===== config.mk =====
export PLATFORM = ihp-sg13g2
export DESIGN_NAME = instr_mem_loader
export DESIGN_NICKNAME = d
export VERILOG_FILES = /design/src/rtl/mips_pkg.sv /design/src/rtl/byte_word_packer.sv /design/src/rtl/instr_mem_loader.sv
export SDC_FILE = /design/constraint.sdc
export NUM_CORES = 1
export LEC_CHECK = 0
export BUFFER_PORTS_ARGS = -buffer_cell sg13g2_buf_2
export CAP_MARGIN = 15
export CORE_MARGIN = 20
export CORE_UTILIZATION = 44
export CTS_CLUSTER_DIAMETER = 60
export DETAILED_ROUTE_END_ITERATION = 10
export PLACE_DENSITY_LB_ADDON = 0.12
export SKIP_CTS_REPAIR_TIMING = 1
export SLEW_MARGIN = 20
export SYNTH_ARGS = -nofsm -noshare
export SYNTH_HDL_FRONTEND = slang
export SYNTH_HIERARCHICAL = 1
export SYNTH_SLANG_ARGS = --single-unit

===== constraint.sdc =====
create_clock -name clka -period 2.2 [get_ports clka]
set_clock_uncertainty 0.15 [all_clocks]
set_input_delay 0.44 -clock clka [delete_from_list [all_inputs] [get_ports clka]]
set_output_delay 0.44 -clock clka [all_outputs]
set_load 0.02 [all_outputs]

===== src/rtl/mips_pkg.sv =====
// Shared MIPS definitions used by the instruction memory and its loader.
// Holds the loader state encoding, the program end marker and the byte-address width helper.
package mips_pkg;

  typedef enum logic [1:0] {
    ST_IDLE    = 2'd0,
    ST_COLLECT = 2'd1,
    ST_WRITE   = 2'd2,
    ST_DONE    = 2'd3
  } loader_state_t;

  localparam logic [31:0] HALT_WORD_DEFAULT = 32'hFC00_0000;

  // Byte address width for a word-organised memory: word index plus two byte-offset bits.
  function automatic int byte_addr_bits(input int depth);
    return $clog2(depth) + 2;
  endfunction

endpackage


===== src/rtl/byte_word_packer.sv =====
// Packs bytes big-endian into a 32-bit word; word_last/word_dat are combinational with the 4th byte.
// No backpressure: every byte presented while en is high is taken.
module byte_word_packer (
  input  logic        clka,
  input  logic        rsta,
  input  logic        clr,
  input  logic        en,
  input  logic        byte_vld,
  input  logic [7:0]  byte_dat,
  output logic        word_last,
  output logic [31:0] word_dat
);

  logic [1:0]  byte_cnt;
  logic [23:0] shift_q;

  // The 4th byte is merged on the fly so the word is ready in the same cycle.
  assign word_dat  = {shift_q, byte_dat};
  assign word_last = en && byte_vld && (byte_cnt == 2'd3);

  always_ff @(posedge clka or posedge rsta) begin
    if (rsta) begin
      byte_cnt <= 2'd0;
      shift_q  <= 24'd0;
    end else if (clr) begin
      byte_cnt <= 2'd0;
      shift_q  <= 24'd0;
    end else if (en && byte_vld) begin
      byte_cnt <= byte_cnt + 2'd1;
      shift_q  <= {shift_q[15:0], byte_dat};
    end
  end

endmodule


===== src/rtl/instr_mem_loader.sv =====
// Streams program bytes into instruction memory until HALT_WORD or the memory is full.
// Write strobe one cycle after the 4th byte of a word; no backpressure, bytes outside a load are dropped.
module instr_mem_loader
  import mips_pkg::*;
#(
  parameter int                   RAM_WIDTH = 32,
  parameter int                   RAM_DEPTH = 2048,
  parameter logic [RAM_WIDTH-1:0] HALT_WORD = HALT_WORD_DEFAULT,
  localparam int                  ADDR_W    = byte_addr_bits(RAM_DEPTH),
  localparam int                  CNT_W     = ADDR_W - 1
) (
  input  logic                 clka,
  input  logic                 rsta,
  input  logic                 start,
  input  logic [7:0]           rx_data,
  input  logic                 rx_valid,
  output logic                 wr_en,
  output logic [ADDR_W-1:0]    wr_addr,
  output logic [RAM_WIDTH-1:0] wr_data,
  output logic                 busy,
  output logic                 done,
  output logic                 overflow,
  output logic [CNT_W-1:0]     word_count
);

  loader_state_t state_q, state_nxt;

  logic        load_req;
  logic        halt_hit;
  logic        full_hit;
  logic        wr_last;
  logic        pk_en;
  logic        word_last;
  logic [31:0] word_dat;

  assign load_req = start && ((state_q == ST_IDLE) || (state_q == ST_DONE));
  assign halt_hit = (wr_data == HALT_WORD);
  assign full_hit = ((word_count + 1'b1) == CNT_W'(RAM_DEPTH));
  assign wr_last  = halt_hit || full_hit;

  // A byte arriving in the WRITE cycle starts the next word, unless this write ends the load.
  assign pk_en = (state_q == ST_COLLECT) || ((state_q == ST_WRITE) && !wr_last);

  byte_word_packer u_packer (
    .clka      (clka),
    .rsta      (rsta),
    .clr       (load_req),
    .en        (pk_en),
    .byte_vld  (rx_valid),
    .byte_dat  (rx_data),
    .word_last (word_last),
    .word_dat  (word_dat)
  );

  always_ff @(posedge clka or posedge rsta) begin
    if (rsta) state_q <= ST_IDLE;
    else      state_q <= state_nxt;
  end

  always_comb begin
    state_nxt = state_q;
    case (state_q)
      ST_IDLE, ST_DONE: if (load_req) state_nxt = ST_COLLECT;
      ST_COLLECT:       if (word_last) state_nxt = ST_WRITE;
      ST_WRITE:         state_nxt = wr_last ? ST_DONE : ST_COLLECT;
      default:          state_nxt = ST_IDLE;
    endcase
  end

  assign wr_en = (state_q == ST_WRITE);
  assign busy  = (state_q == ST_COLLECT) || (state_q == ST_WRITE);
  assign done  = (state_q == ST_DONE);

  always_ff @(posedge clka or posedge rsta) begin
    if (rsta) begin
      wr_addr    <= '0;
      wr_data    <= '0;
      word_count <= '0;
      overflow   <= 1'b0;
    end else begin
      if (load_req) begin
        word_count <= '0;
        overflow   <= 1'b0;
      end
      if (word_last) begin
        wr_addr <= {word_count[CNT_W-2:0], 2'b00};
        wr_data <= word_dat;
      end
      // Halt takes precedence over a coincident full memory.
      if (state_q == ST_WRITE) begin
        word_count <= word_count + 1'b1;
        overflow   <= !halt_hit && full_hit;
      end
    end
  end

endmodule

==> flow_summary.ini, run 1 <==
[worst_hold_path]
min_path_cells = 3
hold_class = primary input to flop
worstHoldStart = rx_data[7]
worst_hold_path.endpoint = u_packer/shift_q[7]$_DFFE_PP0P_

[floorplan]
rows = 32
fp.dieH_um = 166
ios = 73
dieArea_um2 = 27400
die_x_um = 166
core_area_um2 = 15200
start_util_pct = 45.8
n_tap_cell = 0

[setup_path]
critPathCaptureType = flop
path_cells = nand2b_1, inv_1, nand2b_1, o21ai_1, nand3_1, nor2_1, buf_2, buf_2, mux2_1
arrival_ns = 2.02
slowest_stage = nor2_1
r2r_slack_ns = 0.25
critPathMaxStageDelay_ns = 0.31
critPathLaunch = state_q[0]$_DFFE_PP0P_
criticalPathCategory = flop to flop
ff2ff_path_depth = 9
worstPathRequired_ns = 2.27
critPathLaunchType = flop
r2r-start = state_q[0]$_DFFE_PP0P_
r2r_end = wr_addr[3]$_DFFE_PP0P_
cp_max_fo = 8

[synthesis]
synth_compound_area_share_pct = 8.48
synth_comb_area_leader = simple AND/OR/NAND/NOR gates
synthCells = 331
syn_area_um2 = 6930
ys_ff_latch = 84
ys_warn_count = 4
synth-xor-area-share_pct = 1.26
synth_mux_area_share_pct = 10.8
synthFlopType = dfrbpq_1
synth_cell_types = 34
synth_seq_area_share_pct = 59.3
synthSimpleGateAreaFrac_pct = 15.2
synth_area_per_cell_um2 = 21.0

[timing]
finalSetupViolCount = 0
slew_viol_final = 0
rsz0062_at_grt = false
fmax_mhz = 513
setup-tns-final_ns = 0
slew_headroom_pct = 86.0
min_period_ns = 1.95
worst_pin_slew_ns = 0.350
whs_ns = 0.131
timing.final.crit_share_pct = 88.6
hold_viol = 0
drv_fanout = 1

[global_routing]
grt_start_max_net_pins = 17
grt_pass1_wl_um = 19900
grt_usage_pct = 6.68
gr-total-overflow = 0
antenna_found_initial = 0
grt_pass1_vias = 2856

[route]
via_per_inst = 5.84
route.vias.total = 2594
drc = 0
totalWireLength_um = 13000
drt-initial-drc-count = 115
dr.pass1.iters = 4
ant_nets = 0
wl_per_cell_um = 29.3

[clock_tree]
numCtsBuffers = 17
htree_levels = 4
cts_buffer_depth = 2
clockRootBuffer = buf_4
worstSkewPairLatency_ns = 0.33
clkSlewWorstSetupHoldPaths_ns = 0.03
cts.sinks = 84
cts_tree = done

[power]
p_per_area_nw_per_um2 = 647
p_leak_nw = 492
worst_ir_drop_vdd_v = 0.00714

[place]
dp_hpwl_um = 10200
port_buffers = 70
placed_area_um2 = 7590
dp.cells = 415
gp_congestion = 0.504

[finish]
area_growth_pct = 16.0
design_area_um2 = 8050
drive_gt1_share_pct = 32.0
instances_no_fill = 444
num_antenna_cells = 0
final_nets = 446

[job]
maxCapViolations = 0

[run_status]
status = finished with violations
violations = fanout limit
## cell families (layout without fill, tap and decap cells)
kind of cell    count (synthesis)  in the layout
simple gates                  114            114
buf+inv                        35            147
compound gates                 50             50
other cells                     1              2
mux                            41             41
flops                          84             84
xor+xnor                        6              6
## sequential cells by signal, summed over array words and instances (netlist names)
| name | flops |
|---|---|
| overflow | 1 |
| word_count | 12 |
| u_packer/byte_cnt | 2 |
| wr_data | 32 |
| u_packer/shift_q | 24 |
| wr_addr | 11 |
| state_q | 2 |
## critical path: cells and delay by family, from the launching register on
| kind | cells | cell delay (ns) |
|---|---|---|
| simple gates | 4 | 0.69 |
| buf+inv | 3 | 0.42 |
| mux | 1 | 0.17 |
| compound gates | 1 | 0.16 |
| flops | 1 | 0.24 |
## per-stage QoR
stage	utilization, %	total power (W)	worst slack, ns
floorplan	-	0.00386	0.310
global placement	50.1	0.00428	0.270
detailed placement	50.1	0.00430	0.228
CTS	53.1	0.00526	0.223
global route	53.1	0.00545	0.0126
finish	53.1	0.00520	0.250
## cell type report
cell class | count | area [µm²]
timing repair buffer | 108 | 933
fill | 832 | 7110
sequential | 84 | 4120
clock buffer | 17 | 392
inverter | 10 | 54.4
multi-input combinational | 211 | 2470
tie | 2 | 14.5
clock inverter | 12 | 65.3
## worst max path at each step
stage / endpoint / slack, ns / cells after the start
final: wr_addr[3]$_DFFE_PP0P_ / 0.25 / 9
after global routing: wr_addr[2]$_DFFE_PP0P_ / 0.01 / 9
after floorplan: wr_addr[8]$_DFFE_PP0P_ / 0.31 / 10
after global placement: wr_data[4]$_DFFE_PP0P_ / 0.27 / 9
after detailed placement: wr_data[30]$_DFFE_PP0P_ / 0.23 / 9
after CTS: wr_data[30]$_DFFE_PP0P_ / 0.22 / 9
## layer usage
layer | up-vias | wire, µm | part of all wire [%] | track usage (%)
Metal5 | - | 0 | 0 | 0
Metal1 | 1404 | - | - | -
Metal3 | 17 | 5790 | 44 | 10.7
Metal4 | 0 | 66 | 0.51 | 0.0336
Metal2 | 1173 | 7160 | 55 | 16.7
## power by group
group	switching [W]	internal, W	total [W]
combinational	0.000650	0.000558	0.00121
sequential	0.000258	0.00278	0.00304
clock	0.000391	0.000564	0.000956
total	0.00130	0.00390	0.00520
## synth_stat cells, types with 2 or more instances
cell type / number / area (µm²)
a21oi_1: 6 / 54.4
buf_16: 2 / 90.7
nor3_1: 2 / 18.1
xnor2_1: 3 / 43.5
nand2_2: 21 / 229
nand4_1: 6 / 65.3
dfrbpq_1: 84 / 4120
a21oi_2: 20 / 290
inv_1: 10 / 54.4
nand2b_1: 5 / 45.4
buf_2: 6 / 54.4
nor4_2: 2 / 43.5
nor2_1: 12 / 87.1
a22oi_1: 2 / 21.7
nand2_1: 41 / 298
mux2_1: 40 / 726
nor4_1: 5 / 54.4
a21o_1: 6 / 76.2
nand3b_1: 3 / 38.1
buf_1: 16 / 116
nand3_1: 4 / 36.3
nor2b_1: 2 / 18.1
o21ai_1: 16 / 145
and2_1: 5 / 45.4
xor2_1: 3 / 43.5
## placed cells by master (no fill, tap or decap), types with 3 or more instances in the layout
cell type / netlist / layout
mux2_1: 40 / 40
nand2b_1: 5 / 5
buf_2: 6 / 78
nand3b_1: 3 / 3
o21ai_1: 16 / 16
nand2_2: 21 / 21
xnor2_1: 3 / 3
nand4_1: 6 / 6
buf_8: 1 / 16
inv_1: 10 / 22
and2_1: 5 / 5
dfrbpq_1: 84 / 84
a21oi_2: 20 / 20
nor4_1: 5 / 5
nand2_1: 41 / 41
buf_1: 16 / 29
nor2_1: 12 / 12
a21o_1: 6 / 6
xor2_1: 3 / 3
a21oi_1: 6 / 6
nand3_1: 4 / 4
Note: power is estimated with default switching activity, not from simulation.
==> run 2, diff against run 1 <==
Settings changed: SYNTH_HIERARCHICAL 1 to not set.
==> flow_summary.ini, run 2 <==
[timing]
slew_viol_final = 0
timing.final.crit_share_pct = 88.8
drv_fanout = 1
hold_viol = 0
fmax_mhz = 512
worst_pin_slew_ns = 0.440
min_period_ns = 1.95
setup_ws_ns = 0.246
slew_headroom_pct = 82.4
finalSetupViolCount = 0
rsz0062_at_grt = false
setup-tns-final_ns = 0

[synthesis]
synth_common_cells = nand4_1, dfrbpq_1, nand2_1, nand3_1, o21ai_1
synth_top_area_cell = dfrbpq_1
synth_seq_area_share_pct = 46.7
synthCells = 548
synth_cell_types = 29
synth_area_per_cell_um2 = 16.1
yosys-top-cells-area = dfrbpq_1, nand4_1, mux2_1
ys_warn_count = 1
synth_most_common_cell = nand4_1
ys_ff_latch = 84
netlist.area_leader.share_pct = 46.7
syn_area_um2 = 8810
synthFlopType = dfrbpq_1

[route]
drt-initial-drc-count = 239
wl_per_cell_um = 27.8
via_per_inst = 6.42
dr.pass1.iters = 4
wl_metal2_um = 9820
routed-wl-metal3_um = 8980
route.vias.total = 4415
drc = 0
totalWireLength_um = 19200
dr_wl_metal4_um = 348
ant_nets = 0

[power]
p_comb_share_pct = 28.9
totalPowerFinal_w = 0.00704
worst_ir_drop_vdd_v = 0.00717
p_seq_share_pct = 48.3
switching_share_pct = 27.6
p_int_w = 0.00509
clock_power_share_pct = 22.8
switchingPower_w = 0.00195
p_leak_nw = 615
p_per_area_nw_per_um2 = 680

[floorplan]
die_x_um = 182
fp.dieH_um = 182
core_area_um2 = 19200
dieArea_um2 = 32900
rows = 36
n_tap_cell = 0
start_util_pct = 45.9
ios = 73

[global_routing]
grt_start_max_net_pins = 17
antenna_found_initial = 0
gr-total-overflow = 0
grt_pass1_wl_um = 30000
grt_usage_pct = 7.90
grt_pass1_vias = 4511

[setup_path]
critPathCaptureType = flop
criticalPathCategory = flop to flop
slowest_stage = or4_1
critPathLaunchType = flop
arrival_ns = 1.98
path_cells = nor4_2, nand4_1, or4_1, a22oi_1, buf_1, buf_2, mux2_1
worstPathRequired_ns = 2.23
cp_max_fo = 8
critPathMaxStageDelay_ns = 0.33

[place]
gp_congestion = 0.508
port_buffers = 70
placed_area_um2 = 9540
place_ws_ns = 0.208
dp_hpwl_um = 14900

[finish]
regMostFlops = wr_data
reg_top3 = wr_data: 32 flops, u_packer.shift_q: 24 flops, word_count: 12 flops
multiInputGateArea_um2 = 3950
final_nets = 690
num_antenna_cells = 0
area_growth_pct = 17.5
design_area_um2 = 10400
drive_gt1_share_pct = 14.1
largest_reg_flops = 32
fill_cells = 1073
ff_latch_area_um2 = 4120
layout_common_cells = buf_1, nand4_1, dfrbpq_1
post-route-util_pct = 53.9
mostFrequentLayoutCell = buf_1

[clock_tree]
cts_buffer_depth = 2
numCtsBuffers = 17
cts.sinks = 84
cts_tree = done
worstSkewPairLatency_ns = 0.30
clockRootBuffer = buf_8
clkSlewWorstSetupHoldPaths_ns = 0.03
htree_levels = 4

[worst_hold_path]
hold_class = flop to flop

[job]
maxCapViolations = 0

[run_status]
violations = fanout limit
status = finished with violations
## run 2: cell types whose count changed after synthesis, moves of 20 or more
| cell | change |
|---|---|
| o21ai_1 | +35 |
| and2_1 | +24 |
| nand2_2 | -21 |
| a21oi_2 | -20 |
| nand3_1 | +47 |
| nor2b_1 | +40 |
| nand4_1 | +88 |
## run 2: final timing paths
kind,depth (start not counted),endpoint,slack [ns],start
worst max-delay path,7,u_packer.shift_q[0]$_DFFE_PP0P_,0.25,wr_data[0]$_DFFE_PP0P_
worst min-delay path,2,overflow$_DFFE_PP0P_,0.15,overflow$_DFFE_PP0P_
worst max register to register,7,u_packer.shift_q[0]$_DFFE_PP0P_,0.25,wr_data[0]$_DFFE_PP0P_
worst min register to register,2,overflow$_DFFE_PP0P_,0.15,overflow$_DFFE_PP0P_
max in group asynchronous,4,wr_addr[2]$_DFFE_PP0P_,1.09,rsta
min in group asynchronous,2,u_packer.shift_q[13]$_DFFE_PP0P_,0.28,rsta
## run 2: area by class of cell
class                           instances  area share, %
Clock buffer                           17           7.24
Clock inverter                         12          0.631
Inverter                                9          0.491
Multi-Input combinational cell        391           38.1
Sequential cell                        84           39.7
Tie cell                                2          0.140
Timing Repair Buffer                  173           13.6
## run 2: through the flow
step	cells	hold WS, ns
2_1_floorplan	549	0.166
3_3_place_gp	659	0.134
3_5_place_dp	659	0.142
4_1_cts	688	0.150
5_1_grt	688	0.176
6_report	688	0.146
## run 2: power by group through the flow
| stage | Sequential, W | Combinational, W | Clock (W) |
|---|---|---|---|
| after global routing | 0.00347 | 0.00222 | 0.00170 |
| final | 0.00340 | 0.00203 | 0.00161 |
| after detailed placement | 0.00342 | 0.00205 | 0 |
| after global placement | 0.00340 | 0.00204 | 0 |
| after floorplan | 0.00350 | 0.00136 | 0 |
| after CTS | 0.00341 | 0.00206 | 0.00163 |
## run 2: per-layer routing
metal   vias to the layer above  part of all wire [%]  GRT usage [%]
Metal5                        -                 0.078              0
Metal4                        3                   1.8              0
Metal3                       85                    47           13.2
Metal2                     2024                    51           19.0
Metal1                     2303                     -              -
## run 2: critical path, delay by kind of cell, from the launching register on
| kind | cells | cell delay (ns) |
|---|---|---|
| and+or+nand+nor | 3 | 0.76 |
| muxes | 1 | 0.18 |
| DFF | 1 | 0.20 |
| AOI/OAI and AO/OA | 1 | 0.15 |
| buffers and inverters | 2 | 0.40 |
## run 2: cell families after synthesis
group / after synthesis / share of synthesized area, %
xor gates and xnor gates: 7 / 1.15
AOI/OAI and AO/OA: 56 / 5.85
muxes: 27 / 5.56
buffers and inverters: 72 / 8.40
DFF: 84 / 46.7
other: 1 / 0.0824
and+or+nand+nor: 301 / 32.2
==> run 3, diff against run 2 <==
Settings changed: RECOVER_POWER set to 50.
==> flow_summary.ini, run 3 (synthesis gave the netlist of run 2 again) <==
[setup_path]
ff2ff_path_depth = 7
critPathCaptureType = flop
critPathMaxStageDelay_ns = 0.33
slowest_stage = or4_1
r2r-start = wr_data[0]$_DFFE_PP0P_
arrival_ns = 1.98
r2r_end = u_packer.shift_q[0]$_DFFE_PP0P_
path_cells = nor4_2, nand4_1, or4_1, a22oi_1, buf_1, buf_2, mux2_1
r2r_slack_ns = 0.25
worstPathRequired_ns = 2.23
criticalPathCategory = flop to flop
cp_max_fo = 8
critPathLaunchType = flop

[place]
dp_hpwl_um = 14900
gp_congestion = 0.508
place_ws_ns = 0.208
port_buffers = 70

[worst_hold_path]
hold_class = flop to flop
worst_hold_path.endpoint = overflow$_DFFE_PP0P_
worstHoldStart = overflow$_DFFE_PP0P_
min_path_cells = 2

[finish]
layout_common_cells = buf_1, nand4_1, dfrbpq_1
final_nets = 690
num_antenna_cells = 0
drive_gt1_share_pct = 9.74
largest_reg_flops = 32
reg_top3 = wr_data: 32 flops, u_packer.shift_q: 24 flops, word_count: 12 flops
area_growth_pct = 16.9
regMostFlops = wr_data
mostFrequentLayoutCell = buf_1

[global_routing]
grt_usage_pct = 7.90
grt_pass1_wl_um = 30000
gr-total-overflow = 0
grt_pass1_vias = 4511
grt_start_max_net_pins = 17
antenna_found_initial = 0

[timing]
fmax_mhz = 513
rsz0062_at_grt = false
min_period_ns = 1.95
setup-tns-final_ns = 0
setup_ws_ns = 0.252
drv_fanout = 1
worst_pin_slew_ns = 0.443
finalSetupViolCount = 0
hold_viol = 0
slew_headroom_pct = 82.3
slew_viol_final = 0
timing.final.crit_share_pct = 88.5

[route]
via_per_inst = 6.38
drt-initial-drc-count = 220
ant_nets = 0
dr.pass1.iters = 4
wl_per_cell_um = 27.8
route.vias.total = 4391
totalWireLength_um = 19100
drc = 0

[floorplan]
core_area_um2 = 19200
ios = 73
die_x_um = 182
n_tap_cell = 0
fp.dieH_um = 182
rows = 36
start_util_pct = 45.9
dieArea_um2 = 32900

[job]
maxCapViolations = 0

[run_status]
status = finished with violations
violations = fanout limit

[power]
worst_ir_drop_vdd_v = 0.00719
p_per_area_nw_per_um2 = 679
p_leak_nw = 616

[clock_tree]
clkSlewWorstSetupHoldPaths_ns = 0.03
numCtsBuffers = 17
cts.sinks = 84
cts_tree = done
clockRootBuffer = buf_8
worstSkewPairLatency_ns = 0.30
cts_buffer_depth = 2
htree_levels = 4
-- run 3: cell type report --
| cell class | instances | area, µm² |
|---|---|---|
| timing repair buffer | 173 | 1360 |
| clock inverter | 12 | 65.3 |
| fill | 1079 | 8900 |
| sequential | 84 | 4120 |
| tie | 2 | 14.5 |
| inverter | 9 | 49.0 |
| multi-input combinational | 391 | 3950 |
| clock buffer | 17 | 749 |
-- run 3: worst max path at each step --
stage | from | to | slack (ns)
2_1_floorplan | word_count[1]$_DFFE_PP0P_ | u_packer.byte_cnt[0]$_DFFE_PP0P_ | 0.59
3_3_place_gp | wr_data[0]$_DFFE_PP0P_ | u_packer.shift_q[5]$_DFFE_PP0P_ | 0.26
3_5_place_dp | wr_data[0]$_DFFE_PP0P_ | u_packer.shift_q[0]$_DFFE_PP0P_ | 0.21
4_1_cts | wr_data[0]$_DFFE_PP0P_ | u_packer.shift_q[0]$_DFFE_PP0P_ | 0.21
5_1_grt | wr_data[0]$_DFFE_PP0P_ | u_packer.shift_q[0]$_DFFE_PP0P_ | 0.09
6_report | wr_data[0]$_DFFE_PP0P_ | u_packer.shift_q[0]$_DFFE_PP0P_ | 0.25
-- run 3: power breakdown --
| group | switching (W) | total, W | internal [W] |
|---|---|---|---|
| clock network | 0.000503 | 0.00161 | 0.00110 |
| registers | 0.000410 | 0.00340 | 0.00299 |
| logic | 0.00103 | 0.00199 | 0.000954 |
| total | 0.00194 | 0.00699 | 0.00505 |
-- run 3: metal layers --
metal / routed length (µm) / global-route usage [%] / vias to the layer above
Metal1: - / - / 2302
Metal2: 9780 / 19.0 / 2013
Metal3: 9020 / 13.2 / 76
Metal4: 337 / 0 / 0
Metal5: 0 / 0 / -
-- run 3: critical path: cells and delay by family, from the launching register on --
family	cells	cell delay, ns
AOI/OAI and AO/OA	1	0.15
DFF	1	0.20
muxes	1	0.18
buffers and inverters	2	0.40
and+or+nand+nor	3	0.75
-- run 3: metrics by stage --
| stage | util [%] | hold WS (ns) | total power (W) | area, µm² | std cells |
|---|---|---|---|---|---|
| after global placement | 49.7 | 0.134 | 0.00544 | 9540 | 659 |
| after detailed placement | 49.7 | 0.142 | 0.00547 | 9540 | 659 |
| final | 53.6 | 0.145 | 0.00699 | 10300 | 688 |
| after floorplan | - | 0.166 | 0.00486 | 8820 | 549 |
| after global routing | 53.6 | 0.179 | 0.00734 | 10300 | 688 |
| after CTS | 53.9 | 0.150 | 0.00710 | 10400 | 688 |
